--- config.mk ---
export PLATFORM = ihp-sg13g2
export DESIGN_NAME = simple_dpram_flat
export DESIGN_NICKNAME = d
export VERILOG_FILES = /design/src/rtl/simple_dpram_if.sv /design/src/rtl/simple_dpram.sv /design/src/flat_wrapper.sv
export SDC_FILE = /design/constraint.sdc
export NUM_CORES = 1
export LEC_CHECK = 0
export BUFFER_PORTS_ARGS = -buffer_cell sg13g2_buf_2
export CAP_MARGIN = 20
export CORE_MARGIN = 20
export CORE_UTILIZATION = 39
export DETAILED_ROUTE_END_ITERATION = 10
export GPL_TIMING_DRIVEN = 1
export PLACE_DENSITY_LB_ADDON = 0.3
export SLEW_MARGIN = 40
export SYNTH_ARGS = -nofsm -noshare
export SYNTH_HDL_FRONTEND = slang
export SYNTH_SLANG_ARGS = --single-unit
--- constraint.sdc ---
create_clock -name clk -period 1.7 [get_ports clk]
set_clock_uncertainty 0.15 [all_clocks]
set_input_delay 0.085 -clock clk [delete_from_list [all_inputs] [get_ports clk]]
set_output_delay 0.085 -clock clk [all_outputs]
set_load 0.005 [all_outputs]
--- src/rtl/simple_dpram_if.sv ---
// Port bundle for simple_dpram: write port 2, registered read port 1.
interface simple_dpram_if #(
    parameter int DATA_W = 8,
    parameter int ADDR_W = 3
);
    logic              w_en;
    logic              r_en;
    logic [ADDR_W-1:0] addr1;
    logic [ADDR_W-1:0] addr2;
    logic [DATA_W-1:0] data_in2;
    logic [DATA_W-1:0] data_out;
    logic              rd_valid;

    modport master (
        output w_en, r_en, addr1, addr2, data_in2,
        input  data_out, rd_valid
    );

    modport slave (
        input  w_en, r_en, addr1, addr2, data_in2,
        output data_out, rd_valid
    );
endinterface

--- src/rtl/simple_dpram.sv ---
// Single-clock simple dual-port RAM, write-first on address collision.
// Array and read outputs are cleared by the asynchronous active-low reset.
module simple_dpram #(
    parameter int DATA_W = 8,
    parameter int ADDR_W = 3,
    parameter int DEPTH  = 8
) (
    input logic           clk,
    input logic           rst,
    simple_dpram_if.slave bus
);

    logic [DATA_W-1:0] mem_q [DEPTH];
    logic [DATA_W-1:0] mem_d [DEPTH];
    logic [DATA_W-1:0] data_q;
    logic [DATA_W-1:0] data_d;
    logic              valid_q;
    logic              valid_d;

    // Reading from the post-write view gives write-first on collision.
    always_comb begin
        mem_d   = mem_q;
        data_d  = data_q;
        valid_d = 1'b0;
        if (bus.w_en) begin
            mem_d[bus.addr2] = bus.data_in2;
        end
        if (bus.r_en) begin
            data_d  = mem_d[bus.addr1];
            valid_d = 1'b1;
        end
    end

    always_ff @(posedge clk or negedge rst) begin
        if (!rst) begin
            mem_q   <= '{default: '0};
            data_q  <= '0;
            valid_q <= 1'b0;
        end else begin
            mem_q   <= mem_d;
            data_q  <= data_d;
            valid_q <= valid_d;
        end
    end

    assign bus.data_out = data_q;
    assign bus.rd_valid = valid_q;

endmodule

--- src/flat_wrapper.sv ---
// flat-port wrapper written by rule: the top's interface ports become plain ports
module simple_dpram_flat 
#(
    parameter int DATA_W = 8,
    parameter int ADDR_W = 3,
    parameter int DEPTH  = 8
)
  (clk, rst, bus_w_en, bus_r_en, bus_addr1, bus_addr2, bus_data_in2, bus_data_out, bus_rd_valid);
  simple_dpram_if #(.DATA_W(DATA_W), .ADDR_W(ADDR_W)) bus_i ();
  input logic clk;
  input logic rst;
  input wire logic [$bits(bus_i.w_en)-1:0] bus_w_en;
  input wire logic [$bits(bus_i.r_en)-1:0] bus_r_en;
  input wire logic [$bits(bus_i.addr1)-1:0] bus_addr1;
  input wire logic [$bits(bus_i.addr2)-1:0] bus_addr2;
  input wire logic [$bits(bus_i.data_in2)-1:0] bus_data_in2;
  output wire logic [$bits(bus_i.data_out)-1:0] bus_data_out;
  output wire logic [$bits(bus_i.rd_valid)-1:0] bus_rd_valid;
  assign bus_i.w_en = bus_w_en;
  assign bus_i.r_en = bus_r_en;
  assign bus_i.addr1 = bus_addr1;
  assign bus_i.addr2 = bus_addr2;
  assign bus_i.data_in2 = bus_data_in2;
  assign bus_data_out = bus_i.data_out;
  assign bus_rd_valid = bus_i.rd_valid;
  simple_dpram #(.DATA_W(DATA_W), .ADDR_W(ADDR_W), .DEPTH(DEPTH)) u_core (.clk(clk), .rst(rst), .bus(bus_i));
endmodule
# ---- Word-level counts from Yosys, hierarchy flattened
# Index checks and enable logic that the tools add are counted.
dict set report totals {
  reg_bits 73
  latchBits 0
  ramBits 0
  romBits 0
  input_bits 18
  out_inout_bits 9
  elab_cells 24
  memories 0
}
dict set report classes {
  addsub 0
  n_mul 0
  n_div 0
  n_lt_le_gt_ge 3
  eq_ne 0
  shift 0
  mux 8
  n_bitwise 2
  reduce_logical 1
}
# op n
set op_table {}
lappend op_table {{$bwmux 64} 1}
lappend op_table {{$mux 64} 1}
lappend op_table {{$bmux 8 s3} 1}
lappend op_table {{$demux 8 s3} 1}
lappend op_table {{$mux 8} 3}
lappend op_table {{$ge 4x4->1 const B} 2}
lappend op_table {{$not 3->4} 2}
lappend op_table {{$lt 4x1->1 const B} 1}
lappend op_table {{$logic_and 1x1->1} 1}
lappend op_table {{$mux 1} 1}

# ---- Depth between registers and ports, before layout
# Gate-level depths: netlist of run 1.
dict set report depth {
  depth_word 10
  mapped_depth 8
  ltp_nobuf 5
}

# ---- Least setup slack after synthesis of run 1
# No wires, ideal clock.
dict set report synth_timing {
  kind {input to register}
  start {input bus_w_en}
  end {register u_core.data_q[5] (netlist: u_core.bus.data_out[5])}
  arrival_ns 0.865
  required_ns 1.411
  slack_ns 0.546
  path_stages 8
  n_path_buf 3
  path_cell_list {buf_8 > and2_2 > buf_8 > and2_1 > buf_8 > mux2_1 > a21o_1 > a221oi_1}
}
dict set report synth_between {
  elab_chain_cells 4
}
# element line
set synth_lines {}
lappend synth_lines {{start, declared} flat_wrapper.sv:12} ;# input wire logic [$bits(bus_i.w_en)-1:0] bus_w_en;
lappend synth_lines {{$mux 64} simple_dpram.sv:25} ;# if (bus.w_en) begin
lappend synth_lines {{$bmux 8 s3} simple_dpram.sv:29} ;# data_d = mem_d[bus.addr1];
lappend synth_lines {{$mux 8 (implied by the code) (2 in a row)} simple_dpram.sv:29}
lappend synth_lines {{end signal, assigned} simple_dpram.sv:41} ;# data_q <= data_d;
lappend synth_lines {{end, declared} simple_dpram.sv:15} ;# logic [DATA_W-1:0] data_q;
# No other way between the ends. The select of a mux whose other input is x is not followed.
# A chain may end at the register's enable or synchronous reset.

# ---- Worst setup path in the final report of run 1
dict set report layout_timing {
  start {input bus_addr2[1]}
  end {register u_core.data_q[1] (netlist: u_core.bus.data_out[1])}
}
dict set report layout_between {
  elab_chain_cells 10
  elab_cells_between_ends 11
  classes_between {order compare: 2; mux: 7; bitwise: 1; reduce/logical: 1}
}
# element line
set layout_lines {}
lappend layout_lines {{start, declared} flat_wrapper.sv:15} ;# input wire logic [$bits(bus_i.addr2)-1:0] bus_addr2;
lappend layout_lines {{$not 3->4 (implied by the code) *} simple_dpram.sv:26} ;# mem_d[bus.addr2] = bus.data_in2;
lappend layout_lines {{$ge 4x4->1 (implied by the code) or $lt 4x1->1 (tied branches)} simple_dpram.sv:26}
lappend layout_lines {{$logic_and 1x1->1 (implied by the code)} simple_dpram.sv:26}
lappend layout_lines {{$mux 8 (implied by the code)} simple_dpram.sv:26}
lappend layout_lines {{$demux 8 s3 *} simple_dpram.sv:26}
lappend layout_lines {{$bwmux 64 *} simple_dpram.sv:26}
lappend layout_lines {{$mux 64 *} simple_dpram.sv:25}
lappend layout_lines {{$bmux 8 s3 *} simple_dpram.sv:29}
lappend layout_lines {{$mux 8 (implied by the code) * (2 in a row)} simple_dpram.sv:29}
# Mark *: on every way between the ends. The rest lies on a longest branch, timed or not. The select of a mux whose other input is x is not followed.

==> impl_results.md, run 1 <==
- Root buffer cell: buf_4
- Mux cell area share after synthesis: 0.1227
- Max-Slew Margin vs Limit: 0.8460
- Post_cts resized: 0
- Syn Area/Cell: 18.88 sq um
- Yosys warns: 1
- First-pass DRT Iterations: 4
- Final Critical Period: ~1.6 ns
- Maximum fanout along the worst path: 8
- Largest net degree at the start of global routing: 17
- WL/cell: 30.35 um
- Die X: between 150 and 200 um
- Post-synthesis compound-gate area fraction: 0.1240
- Fin Setup TNS: 0 ns
- Ports: 27
- PortBufs: 26
- Status: complete, but fails checks
- Gr usage total: 0.06369
- Area Growth Syn to Fin: 13.05%
- Antenna violations before repair: 0
- Final Cycle Share: 0.9270
- Total power: between 4 and 5 mW
- Fraction of synthesized cell area in xor and xnor cells: 0.002089
- Post-DP HPWL: approximately 10000 um
- CP max stage cell: dlygate4sd3_1
- CP peak stage delay: 0.35 ns
- Synth unique cells: 28
- Crit path launch type: primary input
- Cts bufs inserted: 17
- Worst Reg-to-Reg Cells: 4
- Antenna Cells: 0
- Residual DRC count: 0
- Mapped Cells: ~370
- Worst EP arrival: ~1.6 ns
- Critical path's top delay family: buffers and inverters
- Final net count: around 470
- CTS tree: done
- Max-fanout violation count: 1
- Clock Path Buffers: 2
- Synthesized area: around 6900 sq um
- Detailed router's first-iteration violation count: roughly 170
- Tap Count: 0
- Crit path kind: in2reg
- Row cnt: 34
- Levels on crit path: 9
- Worst-margin pin slew: ~0.39 ns
- Data required time of the worst path: 1.74 ns
- Die ar.: 30100 sq um
- Worst-path clk slew: approximately 0.030 ns
- Via-to-Cell Ratio: between 6 and 7
- DRT Wirelength: about 14000 um
- Clock latency on the worst-skew pair: between 0.3 and 0.4 ns
- #FFs+latches synth: 73
- Fin. Hold Viols: 0
- Cells along the critical path: dlygate4sd3_1 > buf_2 > buf_1 > nor2b_2 > buf_1 > nand3_1 > nand3_1 > nand4_1 > a221oi_1
- Clock Sinks: 73
- Syn nets: 386
- Vias in the first global route: 3253
- Hold Path Class: in2reg
- Max Clock Freq: about 630 MHz
- Worst Hold Depth: 6
- Worst Setup End Kind: flip-flop
- Power per standard cell area: 583.7 nW/um^2
- # setup viols final: 0
- Fraction of layout cells with a size suffix above 1: 0.1319
- RD Place Congestion: ~0.5
- LEAKAGE: 623.5 nW
- DR vias: ~3100
- Post-synthesis sequential area ratio: 0.5146
- Main combinational cell family by area after synthesis: simple AND/OR/NAND/NOR gates
- Maxcap violations: 0
- H-tree depth: 4
- Post-synthesis simple-gate area fraction: 0.1739
- Starting density of the core: 0.4067
- Antenna viol nets, final: 0
- Die Y: 173.5 um
- Max Slew Vio Count: 0
- Maximum VDD drop: approximately 6 mV
- Failing checks: max-fanout violations
- Gr ovfl total: 0
- First-pass GRT wire length: about 22000 um
- Unrepaired setup endpoints after global routing: false
- Crit path buf inv count: 4
- Core area: around 17000 sq um
## worst min-delay path: stages
cell and delay, ns:
buf_2 0.08, nand2_1 0.04, a21oi_1 0.03, a221oi_1 0.05, nand2b_1 0.09, a221oi_1 0.07
## cells in the final DEF (no fill, tap or decap)
| cell type | n |
|---|---|
| nand2b_1 | 15 |
| a221oi_1 | 23 |
| a22oi_1 | 1 |
| nor2_1 | 13 |
| a21o_1 | 16 |
| and2_2 | 1 |
| nor2_2 | 2 |
| buf_1 | 51 |
| buf_2 | 30 |
| buf_4 | 2 |
| a21oi_2 | 1 |
| nand4_1 | 10 |
| nand2_2 | 3 |
| nand2_1 | 35 |
| and3_1 | 1 |
| nor2b_1 | 5 |
| and2_1 | 8 |
| nor2b_2 | 3 |
| xnor2_1 | 1 |
| a21oi_1 | 9 |
| inv_1 | 9 |
| and3_2 | 1 |
| o21ai_1 | 24 |
| dfrbpq_1 | 73 |
| nand3_1 | 39 |
| nand2b_2 | 1 |
| dlygate4sd3_1 | 15 |
| mux2_1 | 47 |
| buf_8 | 16 |
## sequential cells by signal, indices dropped and copies added, names as in the netlist
register / cells
u_core.bus.data_out: 8
u_core.bus.rd_valid: 1
u_core.mem_q: 64
## synth_stat cells, drive strengths merged
library cell  count  share of area
a21o             16          0.029
a21oi            10          0.014
a221oi           23          0.048
a22oi             1         0.0016
and2              9          0.012
and3              2         0.0037
buf              34          0.061
dfrbpq           73           0.51
inv               2         0.0016
mux2             47           0.12
nand2            38          0.041
nand2b           16          0.022
nand3            39          0.051
nand4            10          0.016
nor2             15          0.017
nor2b             8          0.012
o21ai            24          0.031
xnor2             1         0.0021
## what timing repair did
| item | in CTS | in global routing |
|---|---|---|
| setup buffers | 0 | 3 |
| hold buffers | 14 | 1 |
| endpoints found under the setup margin | 0 | 3 |
| endpoints found under the hold margin | 50 | 1 |
## path summary, 6_finish.rpt
check	startpoint	endpoint	slack, ns
max	bus_addr2[1]	u_core.bus.data_out[1]	0.12
min	bus_addr1[0]	u_core.bus.data_out[1]	0.01
max reg2reg	u_core.mem_q[1]	u_core.bus.data_out[1]	0.73
min reg2reg	u_core.mem_q[46]	u_core.mem_q[46]	0.16
max in group asynchronous	rst	u_core.mem_q[59]	0.62
min in group asynchronous	rst	u_core.mem_q[11]	0.18
## layout make-up
class / count / area, sq um
clock inverter: 7 / 38.10
timing repair buffer: 97 / 901.8
sequential: 73 / 3576
multi-input combinational: 259 / 2938
fill: 1003 / 9232
inverter: 2 / 10.89
clock buffer: 17 / 391.9
## through the flow
stage / utilization / hold WS [ns] / std cells / setup slack (ns) / instance area, sq um
after floorplan: - / -0.03277 / 368 / 0.5465 / 6949
after global placement: 0.4186 / 0.06279 / 413 / 0.06750 / 7152
after detailed placement: 0.4186 / 0.06253 / 413 / 0.06120 / 7152
after CTS: 0.4571 / 0.003194 / 451 / 0.02934 / 7811
after global routing: 0.4598 / 0.006751 / 455 / 0.04642 / 7856
final: 0.4598 / 0.01313 / 455 / 0.1242 / 7856
## cells by family (layout without fill, tap and decap cells)
logic type	Yosys count	after routing
compound gates	74	74
xor+xnor	1	1
flops	73	73
simple gates	137	137
mux	47	47
buf+inv	36	123
## per-layer routing
| metal | share of wire | global-route usage | routed length (um) | vias to the layer above |
|---|---|---|---|---|
| Metal1 | - | - | - | 1559 |
| Metal2 | 0.50 | 0.1568 | 6846 | 1429 |
| Metal3 | 0.45 | 0.1039 | 6218 | 90 |
| Metal4 | 0.053 | 0 | 735 | 2 |
| Metal5 | 0.00065 | 0 | 9 | - |
## power breakdown
part | internal, mW | switching, mW
logic | 0.290 | 0.269
registers | 2.74 | 0.0869
clock network | 0.721 | 0.473
No activity file was read; power rests on OpenSTA's default activity.
==> run 2: changes to the inputs <==
REMOVE_ABC_BUFFERS = 1   (was not set)
==> run 2 against run 1 <==
  * The run still ends with max-fanout violations unresolved
  * Worst hold slack got worse by 0.0095 ns
  * Setup slack improved by 0.0061 ns
  * Sequential cell count unchanged
  * Clock power about the same
  * Die area unchanged
  * Utilization about the same
  * Non-clock buffer count decreased by 4
  * Wire length decreased by 2.0%
  * Fmax increased by 0.39%
  * Clock-buffer cell count unchanged
  * Power increased by 0.25%
  * Largest power group unchanged
  * Register-to-register slack about the same
==> impl_results.md, run 2 (same netlist as run 1, synthesis figures left out) <==
- Status: complete, but fails checks
- Failing checks: max-fanout violations
- Total power: 4.597 mW (+0.25%)
- Core area: 17090 sq um (unchanged)
- Via-to-Cell Ratio: 6.922 (+2.3%)
- Switch share: 0.1823 (+0.001335)
- Worst EP arrival: 1.64 ns (+0.03 ns)
- Max-fanout violation count: 1 (unchanged)
- First-pass GRT wire length: 21160 um (-1.7%)
- Post-CTS Setup Inserts: 0 (unchanged)
- Residual DRC count: 0 (unchanged)
- Die X: 173.5 um (unchanged)
- Root buffer cell: buf_4
- CTS tree: done
- Tap Count: 0 (unchanged)
- PortBufs: 26 (unchanged)
- Clock Sinks: 73 (unchanged)
- Post-route cell area: 7864 sq um (about the same)
- LEAKAGE: 626.9 nW (+0.55%)
- Gr ovfl total: 0 (unchanged)
- Cells along the critical path: dlygate4sd3_1 > buf_2 > nor2b_2 > dlygate4sd3_1 > nand3_1 > dlygate4sd3_1 > nand2_1
- Die ar.: 30100 sq um (unchanged)
- Maxcap violations: 0 (unchanged)
- Fraction of layout cells with a size suffix above 1: 0.1375 (+0.005604)
- Clock Path Buffers: 2 (unchanged)
- Most common cell on crit path: dlygate4sd3_1
- Switching pwr: 0.8379 mW (+0.99%)
- Row cnt: 34 (unchanged)
- Hold-fix buffers at CTS: 16 (+2)
- Crit path buf inv count: 4 (unchanged)
- Sequential Power Share: 0.617 (about the same)
- Area Growth Syn to Fin: 13.16% (about the same)
- Maximum fanout along the worst path: 7 (-1)
- Unrepaired setup endpoints after global routing: false
- Most common cell after layout, fill and taps aside: dfrbpq_1
- DR vias: 3122 (+1.4%)
- Largest Register: u_core.mem_q
- CP max stage cell: dlygate4sd3_1
- Clock latency on the worst-skew pair: 0.33 ns (about the same)
- Worst Setup End Kind: flip-flop
- First-pass DRT Iterations: 4 (unchanged)
- Vias in the first global route: 3244 (-0.28%)
- Levels on crit path: 7 (-2)
- WL Metal2: 7269 um (+6.2%)
- Worst-path clk slew: 0.03 ns (about the same)
- Antenna violations before repair: 0 (unchanged)
- Final net count: 464 (-0.85%)
- Max reg flops: 64 (unchanged)
- Antenna Cells: 0 (unchanged)
- CP peak stage delay: 0.43 ns (+0.08 ns)
- Clk pwr share: 0.260 (about the same)
- Post_cts resized: 0 (unchanged)
- RD Place Congestion: 0.4584 (-6.2%)
- H-tree depth: 4 (unchanged)
- Antenna viol nets, final: 0 (unchanged)
- Most frequent cells in the layout: 73 x dfrbpq_1, 47 x mux2_1, 44 x buf_1
- Gr usage total: 0.06158 (-0.002109)
- Metal4 wire len: 325 um (-56%)
- Hold Path Class: in2async
- Power per standard cell area: 584.6 nW/um^2 (+0.16%)
- Combinational power share: 0.123 (about the same)
- Worst-margin pin slew: 0.4254 ns (+0.03916 ns)
- Final Critical Period: 1.570 ns (-0.006057 ns)
- DRT Wirelength: 13540 um (-2.0%)
- Final Cycle Share: 0.9234 (-0.003563)
- Post-DP HPWL: 10200 um (-2.6%)
- Max-Slew Margin vs Limit: 0.8304 (-0.01562)
- WL Metal3: 5941 um (-4.5%)
- Max Clock Freq: 637.0 MHz (+0.39%)
- Maximum VDD drop: 6.815 mV (+11%)
- Largest net degree at the start of global routing: 17 (unchanged)
- WL/cell: 30.01 um (-1.1%)
- Post-placement cell area: 7172 sq um (+0.28%)
- # setup viols final: 0 (unchanged)
- Ports: 27 (unchanged)
- Data required time of the worst path: 1.77 ns (+0.03 ns)
- Critical path's top delay family: buffers and inverters
- Detailed router's first-iteration violation count: 133 (-23%)
- Crit path kind: in2reg
- Starting density of the core: 0.4067 (unchanged)
- Worst Reg-to-Reg Cells: 4 (unchanged)
- Pint: 3.759 mW (about the same)
- Fill count: 999 (-0.40%)
- Crit path launch type: primary input
- Fin. Hold Viols: 0 (unchanged)
- Die Y: 173.5 um (unchanged)
- Fin Setup TNS: 0 ns (unchanged)
- Max Slew Vio Count: 0 (unchanged)
- Cts bufs inserted: 17 (unchanged)
==> run 2: final cells by class <==
type                       instances  area [sq um]  area share
clock buffer                      17         391.9     0.04984
clock inverter                     7         38.10    0.004845
inverter                           2         10.89    0.001384
multi-input combinational        259          2938      0.3736
sequential                        73          3576      0.4548
timing repair buffer              93         909.0      0.1156
==> run 2: worst paths after layout <==
check,slack [ns],to,start
max,0.13,u_core.mem_q[38],bus_addr2[2]
min,0.004,u_core.mem_q[19],rst
max reg2reg,0.74,u_core.bus.data_out[0],u_core.mem_q[0]
min reg2reg,0.16,u_core.mem_q[40],u_core.mem_q[40]
max in group asynchronous,1.03,u_core.mem_q[2],rst
min in group clk,0.03,u_core.mem_q[14],bus_addr2[1]
==> run 2: metrics by stage <==
step	utilization	hold slack (ns)	setup slack (ns)	cells
after detailed placement	0.4197	0.06808	0.2123	411
final	0.4602	0.003587	0.1302	451
after floorplan	-	-0.03277	0.3605	334
after global placement	0.4197	0.06465	0.2857	411
after global routing	0.4602	0.01689	0.08404	451
after CTS	0.4602	0.01056	0.1526	451
==> run 2: routing by layer <==
metal,vias up,track usage,share of wire
Metal1,1546,-,-
Metal5,-,0,0
Metal4,0,0,0.024
Metal3,68,0.09419,0.44
Metal2,1508,0.1598,0.54
==> run 2: power by group through the flow <==
stage	logic, mW	clock network, mW	registers, mW
floorplan	0.336	0	2.83
global placement	0.534	0	2.86
detailed placement	0.539	0	2.86
CTS	0.566	1.21	2.84
global route	0.619	1.27	2.86
finish	0.567	1.19	2.84
